--- config.mk ---
export PLATFORM = asap7
export DESIGN_NAME = shifter
export DESIGN_NICKNAME = d
export VERILOG_FILES = /design/src/rtl/shifter_pkg.sv /design/src/rtl/shifter_core.sv /design/src/rtl/shifter.sv
export SDC_FILE = /design/constraint.sdc
export NUM_CORES = 1
export LEC_CHECK = 0
export ABC_AREA = 1
export BUFFER_PORTS_ARGS = -buffer_cell BUFx3_ASAP7_75t_R
export CORE_UTILIZATION = 50
export CORNER = TC
export DETAILED_ROUTE_END_ITERATION = 6
export GPL_TIMING_DRIVEN = 0
export PLACE_DENSITY = 0.82
export SYNTH_ARGS = -nofsm -noshare
export SYNTH_HDL_FRONTEND = slang
export SYNTH_SLANG_ARGS = --single-unit
--- constraint.sdc ---
# times in ps, capacitances in fF
create_clock -name clk -period 200 [get_ports clk]
set_input_delay 10 -clock clk [delete_from_list [all_inputs] [get_ports clk]]
set_output_delay 10 -clock clk [all_outputs]
set_load 10 [all_outputs]
--- src/rtl/shifter_pkg.sv ---
// Shared datapath definitions for the single-bit shifter: operation
// encoding and the default operand width.
package shifter_pkg;

  // Default datapath width in bits.
  localparam int DATA_W = 16;

  // Shift operation select.
  typedef enum logic [1:0] {
    SH_NONE = 2'b00,  // pass operand through unchanged
    SH_LSL  = 2'b01,  // logical shift left by one, LSB filled with 0
    SH_LSR  = 2'b10,  // logical shift right by one, MSB filled with 0
    SH_ASR  = 2'b11   // arithmetic shift right by one, MSB replicated
  } shift_op_e;

endpackage : shifter_pkg

--- src/rtl/shifter_core.sv ---
// Purely combinational shift mux. Produces the shifted operand and the
// bit that falls off the end (carry). No clock, no state.
module shifter_core
  import shifter_pkg::*;
#(
  parameter int WIDTH = DATA_W
) (
  input  logic [WIDTH-1:0] data_i,
  input  shift_op_e        op_i,
  output logic [WIDTH-1:0] sout_o,
  output logic             shout_o
);

  // Select the shifted value and the shifted-out bit for each operation.
  always_comb begin
    // NOTE: every output of a combinational block gets a default first, so
    // no path through the case can leave a value unassigned and infer a latch.
    sout_o  = data_i;
    shout_o = 1'b0;
    case (op_i)
      SH_NONE: begin
        sout_o  = data_i;
        shout_o = 1'b0;
      end
      SH_LSL: begin
        sout_o  = {data_i[WIDTH-2:0], 1'b0};
        shout_o = data_i[WIDTH-1];
      end
      SH_LSR: begin
        sout_o  = {1'b0, data_i[WIDTH-1:1]};
        shout_o = data_i[0];
      end
      SH_ASR: begin
        sout_o  = {data_i[WIDTH-1], data_i[WIDTH-1:1]};
        shout_o = data_i[0];
      end
      default: begin
        // Only reachable with an unknown select: propagate X, do not mask it.
        sout_o  = 'x;
        shout_o = 1'bx;
      end
    endcase
  end

endmodule : shifter_core

--- src/rtl/shifter.sv ---
// Single-bit shifter for the B operand path. The combinational result is
// available in the same cycle; an optional one-cycle registered copy with
// valid tracking, carry-out and zero flag serves pipelined consumers.
module shifter
  import shifter_pkg::*;
#(
  parameter int WIDTH = DATA_W
) (
  input  logic             clk,
  input  logic             reset,
  input  logic [WIDTH-1:0] in,
  input  logic [1:0]       shift,
  input  logic             in_valid,
  output logic [WIDTH-1:0] sout,
  output logic [WIDTH-1:0] sout_q,
  output logic             out_valid,
  output logic             shout_q,
  output logic             zero_q
);

  // A one-bit operand has nothing to shift against.
  if (WIDTH < 2) begin : g_width_check
    $error("shifter: WIDTH must be at least 2");
  end

  logic             shout;
  logic [WIDTH-1:0] sout_d;
  logic             shout_d;
  logic             zero_d;
  logic             out_valid_d;
  logic             out_valid_q;

  shifter_core #(
    .WIDTH (WIDTH)
  ) u_core (
    .data_i  (in),
    .op_i    (shift_op_e'(shift)),
    .sout_o  (sout),
    .shout_o (shout)
  );

  // Next-state: capture on a valid input, otherwise hold data and drop valid.
  always_comb begin
    sout_d      = sout_q;
    shout_d     = shout_q;
    zero_d      = zero_q;
    out_valid_d = 1'b0;
    if (in_valid) begin
      sout_d      = sout;
      shout_d     = shout;
      zero_d      = (sout == '0);
      out_valid_d = 1'b1;
    end
  end

  // Capture registers; synchronous reset overrides any capture on that edge.
  always_ff @(posedge clk) begin
    // NOTE: state updates use non-blocking assignments so every register
    // samples the pre-edge values regardless of statement order.
    if (reset) begin
      sout_q      <= '0;
      shout_q     <= 1'b0;
      zero_q      <= 1'b0;
      out_valid_q <= 1'b0;
    end else begin
      sout_q      <= sout_d;
      shout_q     <= shout_d;
      zero_q      <= zero_d;
      out_valid_q <= out_valid_d;
    end
  end

  assign out_valid = out_valid_q;

endmodule : shifter

# Word-level counts from Yosys, hierarchy flattened
# Cells that the tools add are included.
[word_totals]
out_inout_bits = 35
regBits = 19
input_bits = 21
[op_classes]
mux = 3
reduce_logical = 3
n_eq_ne = 3
[ops]
columns = ["op", "count"]
rows = [
  ["16-bit case mux with 4 select lines", 1],
  ["16-bit logical NOT", 1],
  ["2-bit equality test (second input constant)", 2],
  ["1-bit case mux with 3 select lines", 1],
  ["2-bit by 1-bit equality test with 1-bit output (second input constant)", 1],
  ["2-bit logical NOT", 1],
  ["2-bit OR reduction", 1],
  ["1-bit two-way mux", 1],
]

# Logic depth before layout (Yosys ltp)
# Gate-level depths: netlist (run 1).
[logic_depth]
depth_word = 3
ltp_mapped = 10

# By module
# A second synthesis (run 1) with hierarchy kept.
[hier_totals]
cells_unflattened = 181
hier_area_um2 = 20.441
[by_module_without_submodules]
columns = ["mod", "area_per_inst_um2", "cells_each", "n_inst"]
rows = [
  ["shifter", 12.189, 94, 1],
  ["shifter_core", 8.252, 87, 1],
]

# Least setup slack after synthesis (run 1)
# No wires, ideal clock.
[synth_timing]
kind = "input to register"
startpoint = "input shift[1]"
endpoint = "register zero_q"
required_ps = 192.8
t_arrival_ps = 211.6
slack_ps = -18.8
cell_stages = 9
setup_time_ps = 7.2
path_cell_list = "BUFx12f BUFx6f XOR2x1 OAI21x1 NOR2x2 NAND2x1 NOR2x1 NAND2x1 AOI21x1"
[synth_between]
elab_chain_len = 3
elab_cells_between_ends = 6
[synth_lines]
columns = ["item", "line_no", "rtl"]
rows = [
  ["start, declared", "shifter.sv:12", "input logic [1:0] shift,"],
  ["2-bit equality test, or another cell as far along", "shifter_core.sv:20", "case (op_i)"],
  ["16-bit case mux with 4 select lines (*)", "shifter_core.sv:20", ""],
  ["named net sout[15]", "shifter.sv:14", "output logic [WIDTH-1:0] sout,"],
  ["16-bit logical NOT (*)", "shifter.sv:51", "zero_d = (sout == '0);"],
  ["end signal, assigned", "shifter.sv:68", "zero_q <= zero_d;"],
  ["end, declared", "shifter.sv:18", "output logic zero_q"],
]
# The timed path passes the listed nets; every way through them passes the cells marked *.
# A chain may end at the register's enable or synchronous reset.

# Final worst setup path (run 1)
[layout_timing]
startpoint = "input shift[0]"
endpoint = "output sout[2]"
[layout_between]
elab_chain_len = 2
elab_cells_between_ends = 5
[layout_lines]
columns = ["item", "line_no"]
rows = [
  ["2-bit equality test, or another cell as far along", "shifter_core.sv:20"],
  ["16-bit case mux with 4 select lines (*)", "shifter_core.sv:20"],
  ["end, declared", "shifter.sv:14"],
]
# Every way passes the cells marked *; elsewhere a longest branch is shown, timed or not.

==> results of run 1 <==
[flip-flops by register name (all words and copies together) (netlist names)]
| name | count |
|---|---|
| sout_q | 16 |
| out_valid | 1 |
| shout_q | 1 |
| zero_q | 1 |
[metrics by stage]
step	setup TNS (ps)	worst slack, ps	hold WS (ps)
after floorplan	-12.6	-12.6	4.71
after global placement	-8.61	-8.61	23.2
after detailed placement	-13.2	-13.2	24.0
after CTS	0	24.0	1.18
after global routing	0	20.0	0.144
final	0	23.8	1.91
[path summary, 6_finish.rpt]
kind | from | to | cells after the start
setup reg to reg | sout_q[8] | sout_q[8] | 3
hold reg to reg | sout_q[0] | sout_q[0] | 2
setup / recovery | shift[0] | sout[2] | 7
hold / removal | reset | out_valid | 4
[final cells by class]
| type | instances | share of cell area [%] |
|---|---|---|
| multi-input combinational | 116 | 46.8 |
| inverter | 23 | 3.82 |
| clock buffer | 4 | 1.56 |
| buffer | 8 | 4.52 |
| timing repair buffer | 56 | 17.9 |
| sequential | 19 | 20.5 |
| tap | 46 | 4.95 |
[cell families after synthesis]
| group | share of synthesized area (%) |
|---|---|
| buffers and inverters | 11.1 |
| flip-flops | 27.2 |
| AO/OA/AOI/OAI | 26.1 |
| XOR/XNOR | 0.860 |
| AND/OR/NAND/NOR | 34.7 |
[power by group]
| group | switching (mW) | total [mW] | internal, mW |
|---|---|---|---|
| clock network | 0.0356 | 0.0720 | 0.0364 |
| logic | 0.119 | 0.183 | 0.0642 |
| registers | 0.00217 | 0.122 | 0.120 |
[synth_stat cells (all sizes together)]
library cell  count  area [sq um]
NAND2            38          4.14
OAI21             1         0.117
INV              23          1.04
OA21             30          3.06
NOR2             13          1.55
AOI21            15          1.75
OA211             2         0.233
XOR2              1         0.175
AND2             14          1.22
DFFHQN           19          5.54
BUF               8          1.22
AO221             1         0.146
NAND3             1         0.160
[per-layer routing]
| metal | vias to the layer above | track usage (%) |
|---|---|---|
| M1 | 638 | - |
| M2 | 820 | 15.1 |
| M3 | 89 | 16.7 |
| M4 | 35 | 2.58 |
| M5 | 0 | 4.41 |
| M6 | 0 | 0 |
| M7 | - | 0 |
[tightest hold or removal path, cell delays in order]
cell and delay (ps):
BUFx2 14, BUFx3 16, BUFx2 18, NOR2x1 10
[repair_timing]
| action | 4_1_cts | 5_1_grt |
|---|---|---|
| endpoints found under the setup margin | 0 | 0 |
| endpoints found under the hold margin | 2 | 0 |
| hold buffers | 3 | 0 |
==> flow_summary.json, run 1 <==
{
  "regArea_sq_um": 5.54,
  "drt_iter0_markers": 20,
  "routedLengthm2_um": 135,
  "viasPerCell": 5.82,
  "die_x_um": 8.38,
  "htree_levels": 1,
  "slowest_delay_ps": 34,
  "clkSlewWorstSetupHoldPaths_ps": 36,
  "syn_nets": 187,
  "r2r_slack_ps": 75,
  "finalClockSkew_ps": 0,
  "crit_path_frequent_cell": "BUFx3",
  "fillCellCount": 224,
  "cp_num_buf_inv": 4,
  "grtUsageTotal_pct": 7.93,
  "grt_overflow_total": 0,
  "hold_violations": 0,
  "synth.avg_cell_area_sq_um": 0.123,
  "final_cell_mix": "BUFx3, OA21x2, NAND2x1",
  "pin_count": 56,
  "place_hpwl_um": 358,
  "die_h_um": 8.38,
  "routedWlPerCell_um": 1.54,
  "root_buffer": "BUFx2",
  "post-cts-setup-buffers": 0,
  "grt_pass1_vias": 1651,
  "yosys_warnings": 1,
  "nNetsFinal": 248,
  "ant_nets": 0,
  "slew_violations": 0,
  "cp.required_ps": 190,
  "initial_utilization_pct": 51.9,
  "ctsLongestPathBuffers": 2,
  "globalplace.congestion": 0.486,
  "route.m4.wl_um": 37,
  "setup_viol": 0,
  "dieArea_sq_um": 70.2,
  "worstPathCellList": "BUFx3 -> INVx2 -> NOR2x2 -> BUFx12f -> AOI21x1 -> NAND2x2 -> BUFx3",
  "drive_above_1_share_pct": 61.5,
  "crit_arrival_ps": 166,
  "max-slew-margin-rel_pct": 82.6,
  "num_vias": 1582,
  "final_cells": 272,
  "grt_pass1_wl_um": 706,
  "worst-path-max-fanout": 10,
  "finish.instance_area_sq_um": 27.1,
  "yosysSeqAreaShare_pct": 27.2,
  "diodes": 0,
  "clock_latency_ps": 47,
  "endpoint_kind": "output port",
  "crit_slowest_cell": "BUFx3",
  "crit_path_start_kind": "input port",
  "final_common_cell": "BUFx3",
  "topRoutingLayerUsed": "M5",
  "synth_cell_types": 18,
  "irDropWorstVdd_mv": 4.40,
  "worstMarginPinSlew_ps": 55.7,
  "synthToLayoutAreaGrowth_pct": 33.1,
  "cts-buffers-inserted": 3,
  "ctsResizeCount": 0,
  "multiInputGateArea_sq_um": 12.7,
  "wl_m3_um": 209,
  "fin_crit_sh_pct": 88.1,
  "rsz0062_at_grt": "false",
  "utilization_pct": 69.0,
  "cts_num_sinks": 19,
  "layout_min_cycle_time_ps": 176,
  "placed_area_sq_um": 26.4,
  "dpl.cell_count": 265,
  "routed_wl_um": 419,
  "p_leak_nw": 24.2,
  "grt_max_degree": 12,
  "critical_path_class": "input port to output port",
  "crit_family": "buffers and inverters",
  "p_per_area_nw_per_um2": 13900,
  "status": "finished clean",
  "synthCells": 166,
  "mappedNetlistArea_sq_um": 20.4,
  "min_path_type": "input port to flip-flop",
  "coreArea_sq_um": 39.2,
  "dr.pass1.iters": 3,
  "drcViolationCount": 0,
  "synth-seq-cells": 19,
  "num_rows": 23,
  "fmax_mhz": 5670,
  "power_mw": 0.377,
  "port_buffers": 53,
  "tritoncts": "built",
  "maxCapViolations": 0
}
(Power assumes the default switching activity.)
==> inputs of run 2 (changes only) <==
--- a/config.mk
+++ b/config.mk
@@ -11,6 +11,7 @@
 export CORNER = TC
 export DETAILED_ROUTE_END_ITERATION = 6
 export GPL_TIMING_DRIVEN = 0
+export HOLD_SLACK_MARGIN = 15.0
 export PLACE_DENSITY = 0.82
 export SYNTH_ARGS = -nofsm -noshare
 export SYNTH_HDL_FRONTEND = slang
==> run 2 against run 1 <==
Effect of this change: clock skew stayed put; routed wire length is 5.5% higher; combinational power up 6%; non-clock buffer count increased by 27; sequential share of layout area is 1.4 points lower; setup slack got worse by 0.059 ps; via count increased by 6.7%; global-route usage rose by 0.54 points; power increased by 3.1%; final area is 7.3% higher; clock-buffer cell count stayed put; cell count is 9.9% higher; largest power group unchanged; critical endpoint unchanged.
==> flow_summary.json, run 2 (synthesis gave the netlist of run 1 again) <==
{
  "hp-start": "reset",
  "reg2reg_from": "sout_q[8]",
  "crit_slowest_cell": "BUFx3",
  "irDropWorstVdd_mv": 4.49,
  "post-cts-setup-buffers": 0,
  "ctsResizeCount": 0,
  "cts_num_sinks": 19,
  "worstPathCellList": "BUFx3 -> INVx2 -> NOR2x2 -> BUFx12f -> AOI21x1 -> NAND2x2 -> BUFx3",
  "clkSlewWorstSetupHoldPaths_ps": 36,
  "cp.required_ps": 190,
  "final_cell_mix": "BUFx3, BUFx2, OA21x2",
  "r2r-end": "sout_q[8]",
  "crit_arrival_ps": 166,
  "drive_above_1_share_pct": 65.6,
  "worst-path-max-fanout": 10,
  "num_rows": 23,
  "grtUsageTotal_pct": 8.47,
  "drcViolationCount": 0,
  "rsz0062_at_grt": "false",
  "startpoint": "shift[0]",
  "crit_family": "buffers and inverters",
  "max-slew-margin-rel_pct": 82.7,
  "setup.worst_path.end": "sout[2]",
  "routedWlPerCell_um": 1.48,
  "p_leak_nw": 26.2,
  "die_h_um": 8.38,
  "viasPerCell": 5.65,
  "routed_wl_um": 442,
  "worstMarginPinSlew_ps": 55.3,
  "holdWs_ps": 16.8,
  "place_hpwl_um": 358,
  "num_vias": 1688,
  "grt_max_degree": 12,
  "clock_latency_ps": 47,
  "endpoint_kind": "output port",
  "pin_count": 56,
  "reg2reg_depth": 4,
  "grt_pass1_vias": 1779,
  "fmax_mhz": 5670,
  "maxCapViolations": 0,
  "grt_pass1_wl_um": 756,
  "ctsLongestPathBuffers": 2,
  "p_per_area_nw_per_um2": 13400,
  "ant_nets": 0,
  "layout_min_cycle_time_ps": 176,
  "synthToLayoutAreaGrowth_pct": 42.8,
  "grt_overflow_total": 0,
  "status": "finished clean",
  "dpl.cell_count": 265,
  "drt_iter0_markers": 20,
  "port_buffers": 53,
  "initial_utilization_pct": 51.9,
  "finalClockSkew_ps": 0,
  "die_x_um": 8.38,
  "cts-buffers-inserted": 3,
  "power_mw": 0.389,
  "htree_levels": 1,
  "postCtsHoldBufs": 30,
  "dieArea_sq_um": 70.2,
  "hold_violations": 0,
  "diodes": 0,
  "min_path_type": "input port to flip-flop",
  "slew_violations": 0,
  "nNetsFinal": 275,
  "coreArea_sq_um": 39.2,
  "cp_num_buf_inv": 4,
  "final_common_cell": "BUFx3",
  "dr.pass1.iters": 2,
  "globalplace.congestion": 0.486,
  "crit_path_frequent_cell": "BUFx3",
  "tritoncts": "built",
  "slowest_delay_ps": 34,
  "path_depth": 7,
  "fillCellCount": 201,
  "final_cells": 299,
  "setup_viol": 0,
  "fin_crit_sh_pct": 88.1,
  "r2r_slack_ps": 58,
  "largest_reg_flops": 16,
  "critical_path_class": "input port to output port",
  "root_buffer": "BUFx2",
  "top_register": "sout_q",
  "crit_path_start_kind": "input port"
}
==> run 2: cell count changes in the layout (fill, tap and decap cells not counted), sizes merged <==
cell,delta
BUF,+27
==> run 2: worst reg2reg max path, delay by kind of cell (launching register included) <==
family / cells / stage delay, ps
buffers and inverters: 2 / 34
AOI/OAI and AO/OA: 2 / 45
DFF: 1 / 56
==> run 2: metal layers <==
layer / track usage (%) / wire length (um)
M3: 18.5 / 225
M7: 0 / 0
M6: 0 / 0
M2: 16.3 / 148
M4: 2.46 / 35
M5: 4.03 / 32
==> run 2: per-stage QoR <==
stage                     setup slack, ps  area, sq um  util (%)  setup TNS [ps]
after floorplan                     -12.6         20.5         -           -12.6
after global placement              -8.61         26.4      67.4           -8.61
after detailed placement            -13.2         26.4      67.4           -13.2
after CTS                            24.1         29.1      74.1               0
after global routing                 20.0         29.1      74.1               0
final                                23.7         29.1      74.1               0
==> run 2: final cells by class <==
cell class / count / area [sq um] / area share [%]
Multi-Input combinational cell: 116 / 12.7 / 43.6
Timing Repair Buffer: 83 / 6.82 / 23.5
Sequential cell: 19 / 5.54 / 19.1
Tap cell: 46 / 1.34 / 4.62
Buffer: 8 / 1.22 / 4.21
Inverter: 23 / 1.04 / 3.56
Clock buffer: 4 / 0.423 / 1.46
==> run 2: worst min-delay path by stage <==
stage | endpoint | slack [ps] | cells after the start
finish | out_valid | 17 | 5
CTS | out_valid | 16 | 5
global placement | zero_q | 23 | 2
floorplan | zero_q | 5 | 1
global route | out_valid | 17 | 5
detailed placement | zero_q | 24 | 2
==> run 2: where the power goes <==
group	leakage (nW)	total [mW]	switching (mW)	internal, mW
Combinational	21.4	0.194	0.122	0.0724
Sequential	4.30	0.122	0.00219	0.120
Clock	0.512	0.0724	0.0360	0.0364
